## src/rtl/reg_write_arbiter.sv

```systemverilog
// Round-robin arbiter sharing the register_block write port between two writeback requesters.
// Grants are combinational; the winning write is registered onto the port for one cycle.
module reg_write_arbiter #(
    parameter int unsigned ID_WIDTH   = 4,
    parameter int unsigned DATA_WIDTH = 8,
    parameter int unsigned NUM_REGS   = 12
) (
    input  logic                  clock,
    input  logic                  reset,
    input  logic                  hold,
    input  logic                  req0_valid,
    input  logic [ID_WIDTH-1:0]   req0_id,
    input  logic [DATA_WIDTH-1:0] req0_value,
    output logic                  req0_ready,
    input  logic                  req1_valid,
    input  logic [ID_WIDTH-1:0]   req1_id,
    input  logic [DATA_WIDTH-1:0] req1_value,
    output logic                  req1_ready,
    output logic                  write_enable,
    output logic [ID_WIDTH-1:0]   write_id,
    output logic [DATA_WIDTH-1:0] write_value,
    output logic                  last_grant,
    output logic                  bad_id,
    output logic [7:0]            write_count
);

    localparam int unsigned CNT_WIDTH = 8;
    // One extra bit so NUM_REGS == 2**ID_WIDTH still compares correctly.
    localparam logic [ID_WIDTH:0] NUM_REGS_EXT = (ID_WIDTH + 1)'(NUM_REGS);

    logic                  prio;
    logic                  grant;
    logic                  grant_idx;
    logic [ID_WIDTH-1:0]   grant_id;
    logic [DATA_WIDTH-1:0] grant_value;
    logic                  id_ok;
    logic                  commit;

    // Round-robin grant: the requester that did not win last has priority on a tie.
    always_comb begin
        prio        = ~last_grant;
        req0_ready  = 1'b0;
        req1_ready  = 1'b0;
        if (!hold && !reset) begin
            req0_ready = req0_valid && (!req1_valid || (prio == 1'b0));
            req1_ready = req1_valid && (!req0_valid || (prio == 1'b1));
        end
        grant       = req0_ready || req1_ready;
        grant_idx   = req1_ready;
        grant_id    = req1_ready ? req1_id    : req0_id;
        grant_value = req1_ready ? req1_value : req0_value;
        id_ok       = ({1'b0, grant_id} < NUM_REGS_EXT);
        commit      = grant && id_ok;
    end

    // Write port, pointer, sticky error and commit counter.
    always_ff @(posedge clock) begin
        if (reset) begin
            write_enable <= 1'b0;
            write_id     <= '0;
            write_value  <= '0;
            last_grant   <= 1'b1;
            bad_id       <= 1'b0;
            write_count  <= '0;
        end else begin
            write_enable <= commit;
            if (commit) begin
                write_id    <= grant_id;
                write_value <= grant_value;
                write_count <= write_count + CNT_WIDTH'(1);
            end
            if (grant) begin
                last_grant <= grant_idx;
            end
            if (grant && !id_ok) begin
                bad_id <= 1'b1;
            end
        end
    end

endmodule

```

## config.mk

```make
export PLATFORM = ihp-sg13g2
export DESIGN_NAME = reg_write_arbiter
export DESIGN_NICKNAME = d
export VERILOG_FILES = /design/src/rtl/reg_write_arbiter.sv
export SDC_FILE = /design/constraint.sdc
export NUM_CORES = 1
export LEC_CHECK = 0
export BUFFER_PORTS_ARGS = -buffer_cell sg13g2_buf_2
export CAP_MARGIN = 20
export CORE_MARGIN = 20
export CORE_UTILIZATION = 35
export CTS_CLUSTER_SIZE = 5
export DETAILED_ROUTE_END_ITERATION = 16
export SYNTH_ARGS = -nofsm -noshare
export SYNTH_HDL_FRONTEND = slang
export SYNTH_SLANG_ARGS = --single-unit
```

## constraint.sdc

```tcl
create_clock -name clock -period 1.4 [get_ports clock]
set_clock_uncertainty 0.05 [all_clocks]
set_input_delay 0.21 -clock clock [delete_from_list [all_inputs] [get_ports clock]]
set_output_delay 0.21 -clock clock [all_outputs]
set_load 0.03 [all_outputs]
```

# Word level (Yosys, flattened, before mapping)
# Cells that the tools add are included.
[word_totals] wordCells=26 rom_bits=0 output_inout_bits=25 mem_count=0 reg_bits=23 latch_bits=0 inputBits=29 ramBits=0
[classes] magnitude_cmp=1 addsub=1 eq_ne=0 n_reduce_logical=13 bitwise_logic=1 n_shift=0 n_mux=4 div=0 n_mul=0
[ops] operator="$add A8 B1 Y8 const B" count=1
[ops] operator="$mux W8" count=1
[ops] operator="$logic_and A1 B1 Y1" count=5
[ops] operator="$logic_not A1 Y1" count=5
[ops] operator="$lt A4 B4 Y1 const B" count=1
[ops] operator="$mux W4" count=1
[ops] operator="$logic_or A1 B1 Y1" count=3
[ops] operator="$mux W1" count=2
[ops] operator="$not A1 Y1" count=1

# Logic depth before layout (Yosys ltp)
# Gate-level depths: netlist (run 1).
[logic_depth] word_depth=8 mapped_depth=7 depth_no_buf=5

# Worst setup path before layout (run 1)
# Ideal clock, no wire load.
[synth_path] path_kind="input-to-reg" from="input port reset" to="register write_id[0]" arrival_ps=867 path_buffers=2 t_required_ps=1212 path_stages=7 setup_slack_ps=344 setup_time_ps=138 cell_sequence="buf_8 nor2_2 nand3_1 inv_4 buf_8 nand2_2 a221oi_1"
[synth_between] elab_chain_cells=6 word_cells_on_any_way=8 cone_classes="1 x order compare; 3 x mux; 4 x reduce/logical"
[synth_rtl] item="from (decl)" line="9" rtl="input logic reset,"
[synth_rtl] item="$logic_not A1 Y1 (*)" line="44" rtl="if (!hold && !reset) begin"
[synth_rtl] item="$logic_and A1 B1 Y1 (*)" line="44"
[synth_rtl] item="$mux W1 (*)" line="44"
[synth_rtl] item="named net req1_ready" line="18" rtl="output logic req1_ready,"
[synth_rtl] item="$mux W4" line="50" rtl="grant_id = req1_ready ? req1_id : req0_id;"
[synth_rtl] item="$lt A4 B4 Y1" line="52" rtl="id_ok = ({1'b0, grant_id} < NUM_REGS_EXT);"
[synth_rtl] item="$logic_and A1 B1 Y1" line="53" rtl="commit = grant && id_ok;"
[synth_rtl] item="to (signal assigned)" line="68" rtl="write_id <= grant_id;"
[synth_rtl] item="to (decl)" line="20" rtl="output logic [ID_WIDTH-1:0] write_id,"
# Mark *: on every way through the listed nets, which the timed path passes. The rest lies on a longest branch.
# A chain may end at the register's enable or synchronous reset.

# Worst setup path after layout (run 1)
[layout_path] from="register last_grant" to="output port req1_ready"
[layout_between] elab_chain_cells=4
[layout_rtl] item="from (decl)" line="22" rtl="output logic last_grant,"
[layout_rtl] item="from (signal assigned)" line="73" rtl="last_grant <= grant_idx;"
[layout_rtl] item="$not A1 Y1" line="41" rtl="prio = ~last_grant;"
[layout_rtl] item="$logic_or A1 B1 Y1" line="46" rtl="req1_ready = req1_valid && (!req0_valid || (prio == 1'b1));"
[layout_rtl] item="$logic_and A1 B1 Y1" line="46"
[layout_rtl] item="$mux W1" line="44"
[layout_rtl] item="to (decl)" line="18"
# No other way between the ends.

==> results of run 1 <==
==> per-stage QoR <==
stage / std cells / hold slack [ns] / cell area [um^2] / utilization, %
after global routing: 225 / 0.124 / 3040 / 49.3
after detailed placement: 219 / 0.247 / 2960 / 48.0
after floorplan: 164 / 0.266 / 2510 / -
after global placement: 219 / 0.242 / 2960 / 48.0
after CTS: 225 / 0.119 / 3040 / 49.3
final: 225 / 0.128 / 3040 / 49.3
==> cells by family (layout without fill, tap and decap cells) <==
family,Yosys count,after routing,synth area share (%)
AOI/OAI and AO/OA,32,32,16.6
buffers and inverters,33,94,11.3
DFF,23,23,48.0
muxes,7,7,5.41
other,1,23,0.309
and+or+nand+nor,46,46,18.3
==> how the worst max path moves through the flow <==
stage / startpoint / endpoint / depth (start not counted)
2_1_floorplan: reset / write_id[0] / 7
3_3_place_gp: reset / write_value[3] / 7
3_5_place_dp: reset / write_value[1] / 7
4_1_cts: last_grant / req1_ready / 5
5_1_grt: last_grant / req1_ready / 5
6_report: last_grant / req1_ready / 5
==> cell type report <==
type / count / area, um^2 / share of cell area [%]
sequential: 23 / 1130 / 37.1
tie: 23 / 167 / 5.49
clock inverter: 1 / 5.44 / 0.179
timing repair buffer: 65 / 590 / 19.4
multi-input combinational: 85 / 947 / 31.2
clock buffer: 5 / 72.6 / 2.39
inverter: 23 / 131 / 4.30
==> report_power, final <==
group	switching (uW)	internal, uW
Combinational	94.0	62.6
Sequential	10.1	920
Clock	139	134
Total	243	1120
==> metal layers <==
layer   track usage (%)  share of wire, %  up-vias
Metal5                0                 0        -
Metal4                0               1.9        0
Metal3             6.90                40       21
Metal2             13.5                58      522
Metal1                -                 -      663
==> critical path, stage by stage, from the launching register on <==
cell and delay (ns):
dfrbpq_1 0.21, nand2_1 0.07, nand3_1 0.18, inv_4 0.09
buf_1 0.12, buf_2 0.13
==> registers in the layout, indices dropped and copies added, names as in the netlist <==
register and count:
last_grant 1, write_enable 1, write_count 8, write_id 4
bad_id 1, write_value 8
==> cell usage in the layout, fill, tap and decap left out <==
master / Yosys / layout
dfrbpq_1: 23 / 23
nor3_1: 2 / 2
a22oi_1: 10 / 10
buf_1: 4 / 6
and3_1: 1 / 1
nand2b_1: 1 / 1
nand4_1: 4 / 4
inv_4: 1 / 1
o21ai_1: 2 / 2
and4_1: 3 / 3
mux2_1: 7 / 7
nor2_1: 11 / 11
inv_1: 22 / 23
nor2_2: 1 / 1
nor2b_1: 4 / 4
buf_2: 0 / 57
nand2_2: 8 / 8
buf_4: 4 / 7
tiehi: 1 / 23
nand3b_1: 1 / 1
nand3_1: 2 / 2
a21oi_1: 5 / 5
nand2_1: 8 / 8
a221oi_1: 15 / 15
==> results.cfg, run 1 <==
[status]
status = complete, no violations

[min_path]
hold_class = input pin to flop
hold_path_depth = 2
min_to = write_count[0]
hold_start = reset

[pwr]
p_leak_uw = 0.206
power.density_mw_per_mm2 = 447
peakVddDrop_uv = 4440
fin_total_pwr_uw = 1360

[detailed_routing]
drtIter0Drc = 56
wl_per_cell_um = 22.6
wl_metal3_mm = 2.06
vias = 1206
route.detailed.drc = 0
dr.pass1.iters = 4
metal4WireLength_um = 99
vias_per_cell = 5.36
wirelength_mm = 5.10
final_antenna_net_count = 0
metal2_length_mm = 2.94

[yosys]
synth_cell_type_count = 24
synth.area.top_cells = dfrbpq_1 48%, a221oi_1 9.3%, mux2_1 5.4%, inv_1 5.1%, a22oi_1 4.6%
ys_warn_count = 1
ys_seq_elements = 23
synth_commonest_cells = 23 x dfrbpq_1, 22 x inv_1, 15 x a221oi_1
syn_avg_cell_area_um2 = 16.5
synth_flop_cell = dfrbpq_1
syn_area_mm2 = 0.00235
ys_seq_area_share_pct = 48.0
yosysTopAreaCellShare_pct = 48.0
synth_area_leader_cell = dfrbpq_1
syn_inst = 142
yosysMostFrequentCell = dfrbpq_1

[timing]
maxSlewViolCount = 0
worst_slew_pin_slew_ns = 0.193
min_period_ns = 1.25
max_freq_mhz = 800
tns_ns = 0
rsz0062_at_grt = false
finalHoldViolCount = 0
fanout_violations = 0
fin_crit_sh_pct = 89.3
setup_viol = 0
setup_slack_ns = 0.149
slew_headroom_pct = 92.3

[grt]
grt_start_max_net_pins = 9
grtUsageTotal_pct = 4.89
antenna_found_initial = 0
grt_pass1_wl_mm = 7.80
grt-ovfl-total = 0
grt_pass1_vias = 1237

[floorplan]
coreArea_mm2 = 0.00617
nWellTaps = 0
die_area_mm2 = 0.0149
rows = 20
io-pin-count = 54
initial_core_util_pct = 38.0
die_w_um = 122
die_h_um = 122

[clock_tree]
h-tree-depth = 2
cts_root_buffer = buf_4
cts_hold_repair.buffers = 0
clock_sinks = 23
cts_buffer_depth = 2
insertion_delay_ns = 0.19
cts_resized = 0
cts_tree = done
clkTransAtPathRegs_ns = 0.04
cts_made_buffers = 5
cts_setup_buffers = 0

[worst_setup_path]
required_ns = 1.14
r2r_end = write_value[1]
rr_worst_depth = 6
path_class = flop to primary output
rr_startpoint = last_grant
worstPathArrival_ns = 0.99
reg2reg_slack_ns = 0.22
crit_fanout = 7
start_kind = flop
cp-end-kind = primary output

[place]
dp_worst_setup_slack_ns = 0.118
port_buffers = 53
place_congestion = 0.509
dp_hpwl_mm = 4.25

[cells_and_area]
n_fill_cell = 389
diodes = 0
syn2layout_area_growth_pct = 29.5
final_layout_size_suffix_gt1_share_pct = 32.9
nets = 255

[flow_run]
maxCapViolCount = 0
Note: power is estimated with default switching activity, not from simulation.
==> run 2, diff against run 1 <==
==> constraint.sdc (replaced) <==
create_clock -name clock -period 1.3 [get_ports clock]
set_clock_uncertainty 0.05 [all_clocks]
set_input_delay 0.195 -clock clock [delete_from_list [all_inputs] [get_ports clock]]
set_output_delay 0.195 -clock clock [all_outputs]
set_load 0.03 [all_outputs]
==> run 2 against run 1 <==
  * Hold slack lost 0.022 ns
  * Core utilization grew 0.059 points
  * Final cell count grew 0.44%
  * Combinational power grew 9%
  * Clock power grew 11%
  * Power grew 8.5%
  * Count of clock-buffer cells in the layout is the same
  * Sequential power grew 8%
  * First-iteration DRC count shrank 30%
  * Non-clock buffer count grew 1
  * Design area grew 0.12%
  * Global-route usage grew 0.30 points
==> results.cfg, run 2 (same netlist as run 1, synthesis figures left out) <==
[status]
status = complete, no violations

[grt]
grtUsageTotal_pct = 5.20
antenna_found_initial = 0
grt-ovfl-total = 0
grt_pass1_vias = 1253
grt_start_max_net_pins = 9
grt_pass1_wl_mm = 8.06

[cells_and_area]
layoutNonFillerInstCount = 226
final_util_pct = 49.3
syn2layout_area_growth_pct = 29.7
diodes = 0
n_fill_cell = 392
final_layout_size_suffix_gt1_share_pct = 31.0
final_cell_mix = 54 x buf_2, 23 x inv_1, 23 x dfrbpq_1, 23 x tiehi, 15 x a221oi_1
reg_top3 = write_count: 8 flops, write_value: 8 flops, write_id: 4 flops
layout_commonest_cell = buf_2
nets = 256

[worst_setup_path]
required_ns = 1.05
rr_startpoint = last_grant
start_kind = flop
cp_num_buf_inv = 3
endpoint = req1_ready
cpMaxStageDelayCell = dfrbpq_1
r2r_end = write_value[3]
worstPathArrival_ns = 0.98
max_stage_delay_ns = 0.21
path_class = flop to primary output
crit_chain = nand2_1, nand3_1, inv_4, buf_8, buf_2
cp-end-kind = primary output
reg2reg_slack_ns = 0.12
crit_fanout = 8
startpoint = last_grant
path_depth = 5
rr_worst_depth = 6
crit_family = buffers and inverters

[place]
place_congestion = 0.511
dp.cells = 220
dp_hpwl_mm = 4.38
port_buffers = 53

[timing]
rsz0062_at_grt = false
maxSlewViolCount = 0
fanout_violations = 0
tns_ns = 0
slew_headroom_pct = 91.8
fin_crit_sh_pct = 94.5
worst_slew_pin_slew_ns = 0.205
finalHoldViolCount = 0
max_freq_mhz = 814
setup_viol = 0
min_period_ns = 1.23

[detailed_routing]
metal2_length_mm = 3.12
vias = 1185
metal4WireLength_um = 92
final_antenna_net_count = 0
wl_per_cell_um = 23.6
drtIter0Drc = 39
route.detailed.drc = 0
highest_layer = Metal4
wl_metal3_mm = 2.13
wirelength_mm = 5.34
vias_per_cell = 5.24
dr.pass1.iters = 4

[clock_tree]
cts_setup_buffers = 0
clkTransAtPathRegs_ns = 0.05
cts_hold_repair.buffers = 0
insertion_delay_ns = 0.19
h-tree-depth = 2
cts_root_buffer = buf_4
clock_sinks = 23
cts_resized = 0
cts_tree = done
cts_made_buffers = 5
cts_buffer_depth = 2

[floorplan]
die_area_mm2 = 0.0149
coreArea_mm2 = 0.00617
initial_core_util_pct = 38.0
nWellTaps = 0
io-pin-count = 54
rows = 20
die_h_um = 122
die_w_um = 122

[pwr]
peakVddDrop_uv = 3220
power.density_mw_per_mm2 = 485
p_leak_uw = 0.205

[flow_run]
maxCapViolCount = 0

[min_path]
hold_class = input pin to flop
## run 2: how the worst min path moves through the flow
stage	start	end	depth (start not counted)
3_3_place_gp	write_value[0]	write_value[0]	2
5_1_grt	reset	write_count[0]	2
4_1_cts	reset	write_count[0]	2
2_1_floorplan	req1_id[0]	write_id[0]	2
6_report	reset	write_count[0]	2
3_5_place_dp	write_value[1]	write_value[1]	2
## run 2: per-stage QoR
| stage | total power, uW | setup WS (ns) | hold slack [ns] | area, um^2 |
|---|---|---|---|---|
| floorplan | 1110 | 0.250 | 0.251 | 2510 |
| global placement | 1180 | 0.0758 | 0.246 | 2960 |
| detailed placement | 1180 | 0.0715 | 0.249 | 2960 |
| CTS | 1490 | 0.0576 | 0.102 | 3040 |
| global route | 1530 | 0.00503 | 0.0972 | 3040 |
| finish | 1470 | 0.0718 | 0.106 | 3040 |
## run 2: metal layers
metal	global-route usage (%)	up-vias
Metal5	0	-
Metal4	0	0
Metal3	7.50	20
Metal2	14.1	506
Metal1	-	659
## run 2: cell type report
cell class / instances / area (um^2) / share of cell area [%]
Multi-Input combinational cell: 85 / 947 / 31.1
Clock inverter: 1 / 5.44 / 0.179
Inverter: 23 / 131 / 4.29
Clock buffer: 5 / 72.6 / 2.39
Tie cell: 23 / 167 / 5.49
Sequential cell: 23 / 1130 / 37.0
Timing Repair Buffer: 66 / 593 / 19.5
## run 2: where the power goes
part           total [uW]  internal (uW)  switching, uW
clock network         303            144            158
logic                 171           67.4            103
registers            1000            990           10.9
==> run 3, diff against run 2 <==
--- a/config.mk
+++ b/config.mk
@@ -5,12 +5,16 @@
 export SDC_FILE = /design/constraint.sdc
 export NUM_CORES = 1
 export LEC_CHECK = 0
+export ABC_AREA = 0
 export BUFFER_PORTS_ARGS = -buffer_cell sg13g2_buf_2
 export CAP_MARGIN = 20
+export CELL_PAD_IN_SITES_DETAIL_PLACEMENT = 1
+export CELL_PAD_IN_SITES_GLOBAL_PLACEMENT = 2
 export CORE_MARGIN = 20
-export CORE_UTILIZATION = 35
+export CORE_UTILIZATION = 31
 export CTS_CLUSTER_SIZE = 5
 export DETAILED_ROUTE_END_ITERATION = 16
+export PLACE_DENSITY_LB_ADDON = 0.1
 export SYNTH_ARGS = -nofsm -noshare
 export SYNTH_HDL_FRONTEND = slang
 export SYNTH_SLANG_ARGS = --single-unit
==> run 3 against run 2 <==
  * First-iteration DRC count is 49% higher
  * Via count rose by 11%
  * Non-clock buffer count up 11
  * Global-route usage grew 0.15 points
  * Largest cell class unchanged
==> results.cfg, run 3 (same netlist as run 1, synthesis figures left out) <==
[pwr]
fin_total_pwr_uw = 1490
peakVddDrop_uv = 2800
p_leak_uw = 0.241
power.density_mw_per_mm2 = 474

[clock_tree]
cts_tree = done
cts_root_buffer = buf_4
clkTransAtPathRegs_ns = 0.05
h-tree-depth = 2
insertion_delay_ns = 0.19
cts_buffer_depth = 2
cts_made_buffers = 5
clock_sinks = 23

[cells_and_area]
multiInputGateArea_um2 = 947
final_cell_mix = 56 x buf_2, 23 x inv_1, 23 x dfrbpq_1, 23 x tiehi, 18 x buf_1
reg_top3 = write_count: 8 flops, write_value: 8 flops, write_id: 4 flops
nets = 267
regArea_mm2 = 0.00113
layout_commonest_cell = buf_2
n_fill_cell = 542
final_layout_size_suffix_gt1_share_pct = 31.2
syn2layout_area_growth_pct = 33.9
diodes = 0

[floorplan]
die_area_mm2 = 0.0161
io-pin-count = 54
nWellTaps = 0
initial_core_util_pct = 32.7
die_w_um = 127
coreArea_mm2 = 0.00719
die_h_um = 127
rows = 22

[worst_setup_path]
required_ns = 1.05
path_class = flop to primary output
crit_fanout = 7
rr_worst_depth = 5
start_kind = flop
worstPathArrival_ns = 0.97
cp-end-kind = primary output

[grt]
grt-ovfl-total = 0
grtUsageTotal_pct = 5.35
antenna_found_initial = 0
grt_pass1_vias = 1411
grt_start_max_net_pins = 9
grt_pass1_wl_mm = 9.38

[place]
port_buffers = 53
place_congestion = 0.521
dp_hpwl_mm = 5.03

[detailed_routing]
route.detailed.drc = 0
final_antenna_net_count = 0
wl_per_cell_um = 26.4
vias_per_cell = 5.54
dr.pass1.iters = 4
vias = 1314
wirelength_mm = 6.25
drtIter0Drc = 58

[timing]
slew_headroom_pct = 92.2
worst_slew_pin_slew_ns = 0.195
fin_crit_sh_pct = 93.2
fanout_violations = 0
setup_viol = 0
tns_ns = 0
maxSlewViolCount = 0
finalHoldViolCount = 0
max_freq_mhz = 825
min_period_ns = 1.21

[min_path]
hold_class = input pin to flop
hold_path_depth = 3

[flow_run]
maxCapViolCount = 0

[status]
status = complete, no violations
## run 3: cell type report
| class | instances | share of cell area, % |
|---|---|---|
| inverter | 23 | 4.16 |
| clock inverter | 1 | 0.173 |
| sequential | 23 | 35.9 |
| timing repair buffer | 77 | 22.0 |
| clock buffer | 5 | 2.31 |
| multi-input combinational | 85 | 30.2 |
| tie | 23 | 5.31 |
## run 3: repair_timing
item | 4_1_cts | 5_1_grt
resized for setup | 1 | 2
setup endpoints to repair | 2 | 2
setup buffers | 3 | 9
gates cloned | 0 | 0
pin swaps | 1 | 2
hold buffers | 0 | 0
## run 3: worst max-delay path, cell delays in order, from the launching register on
cell and delay, ns:
dfrbpq_1 0.21, nand2_1 0.07, nand3_1 0.20, inv_4 0.08
buf_8 0.10, buf_2 0.11
## run 3: stage by stage
step / worst slack, ns / hold WS [ns] / cells / instance area, um^2 / utilization (%)
floorplan: 0.250 / 0.251 / 164 / 2510 / -
global route: -0.000924 / 0.111 / 237 / 3140 / 43.7
finish: 0.0879 / 0.121 / 237 / 3140 / 43.7
detailed placement: -0.0315 / 0.250 / 220 / 2960 / 41.2
CTS: 0.0540 / 0.113 / 229 / 3060 / 42.7
global placement: 0.0812 / 0.242 / 220 / 2960 / 41.2
## run 3: power by group
part | internal, uW | switching, uW | total [uW]
clock | 144 | 163 | 307
combinational | 71.6 | 109 | 181
sequential | 990 | 11.5 | 1000
## run 3: worst paths after layout
check                 from              to  slack (ns)
max             last_grant      req1_ready        0.09
min          req1_value[4]  write_value[4]        0.12
max reg2reg     last_grant  write_value[2]        0.12
min reg2reg    write_id[0]     write_id[0]        0.26
## run 3: routing by layer
| metal | wire length, um | vias to the layer above | global-route usage (%) |
|---|---|---|---|
| Metal1 | - | 683 | - |
| Metal2 | 3550 | 605 | 14.2 |
| Metal3 | 2580 | 26 | 7.91 |
| Metal4 | 117 | 0 | 0.0593 |
| Metal5 | 0 | - | 0 |
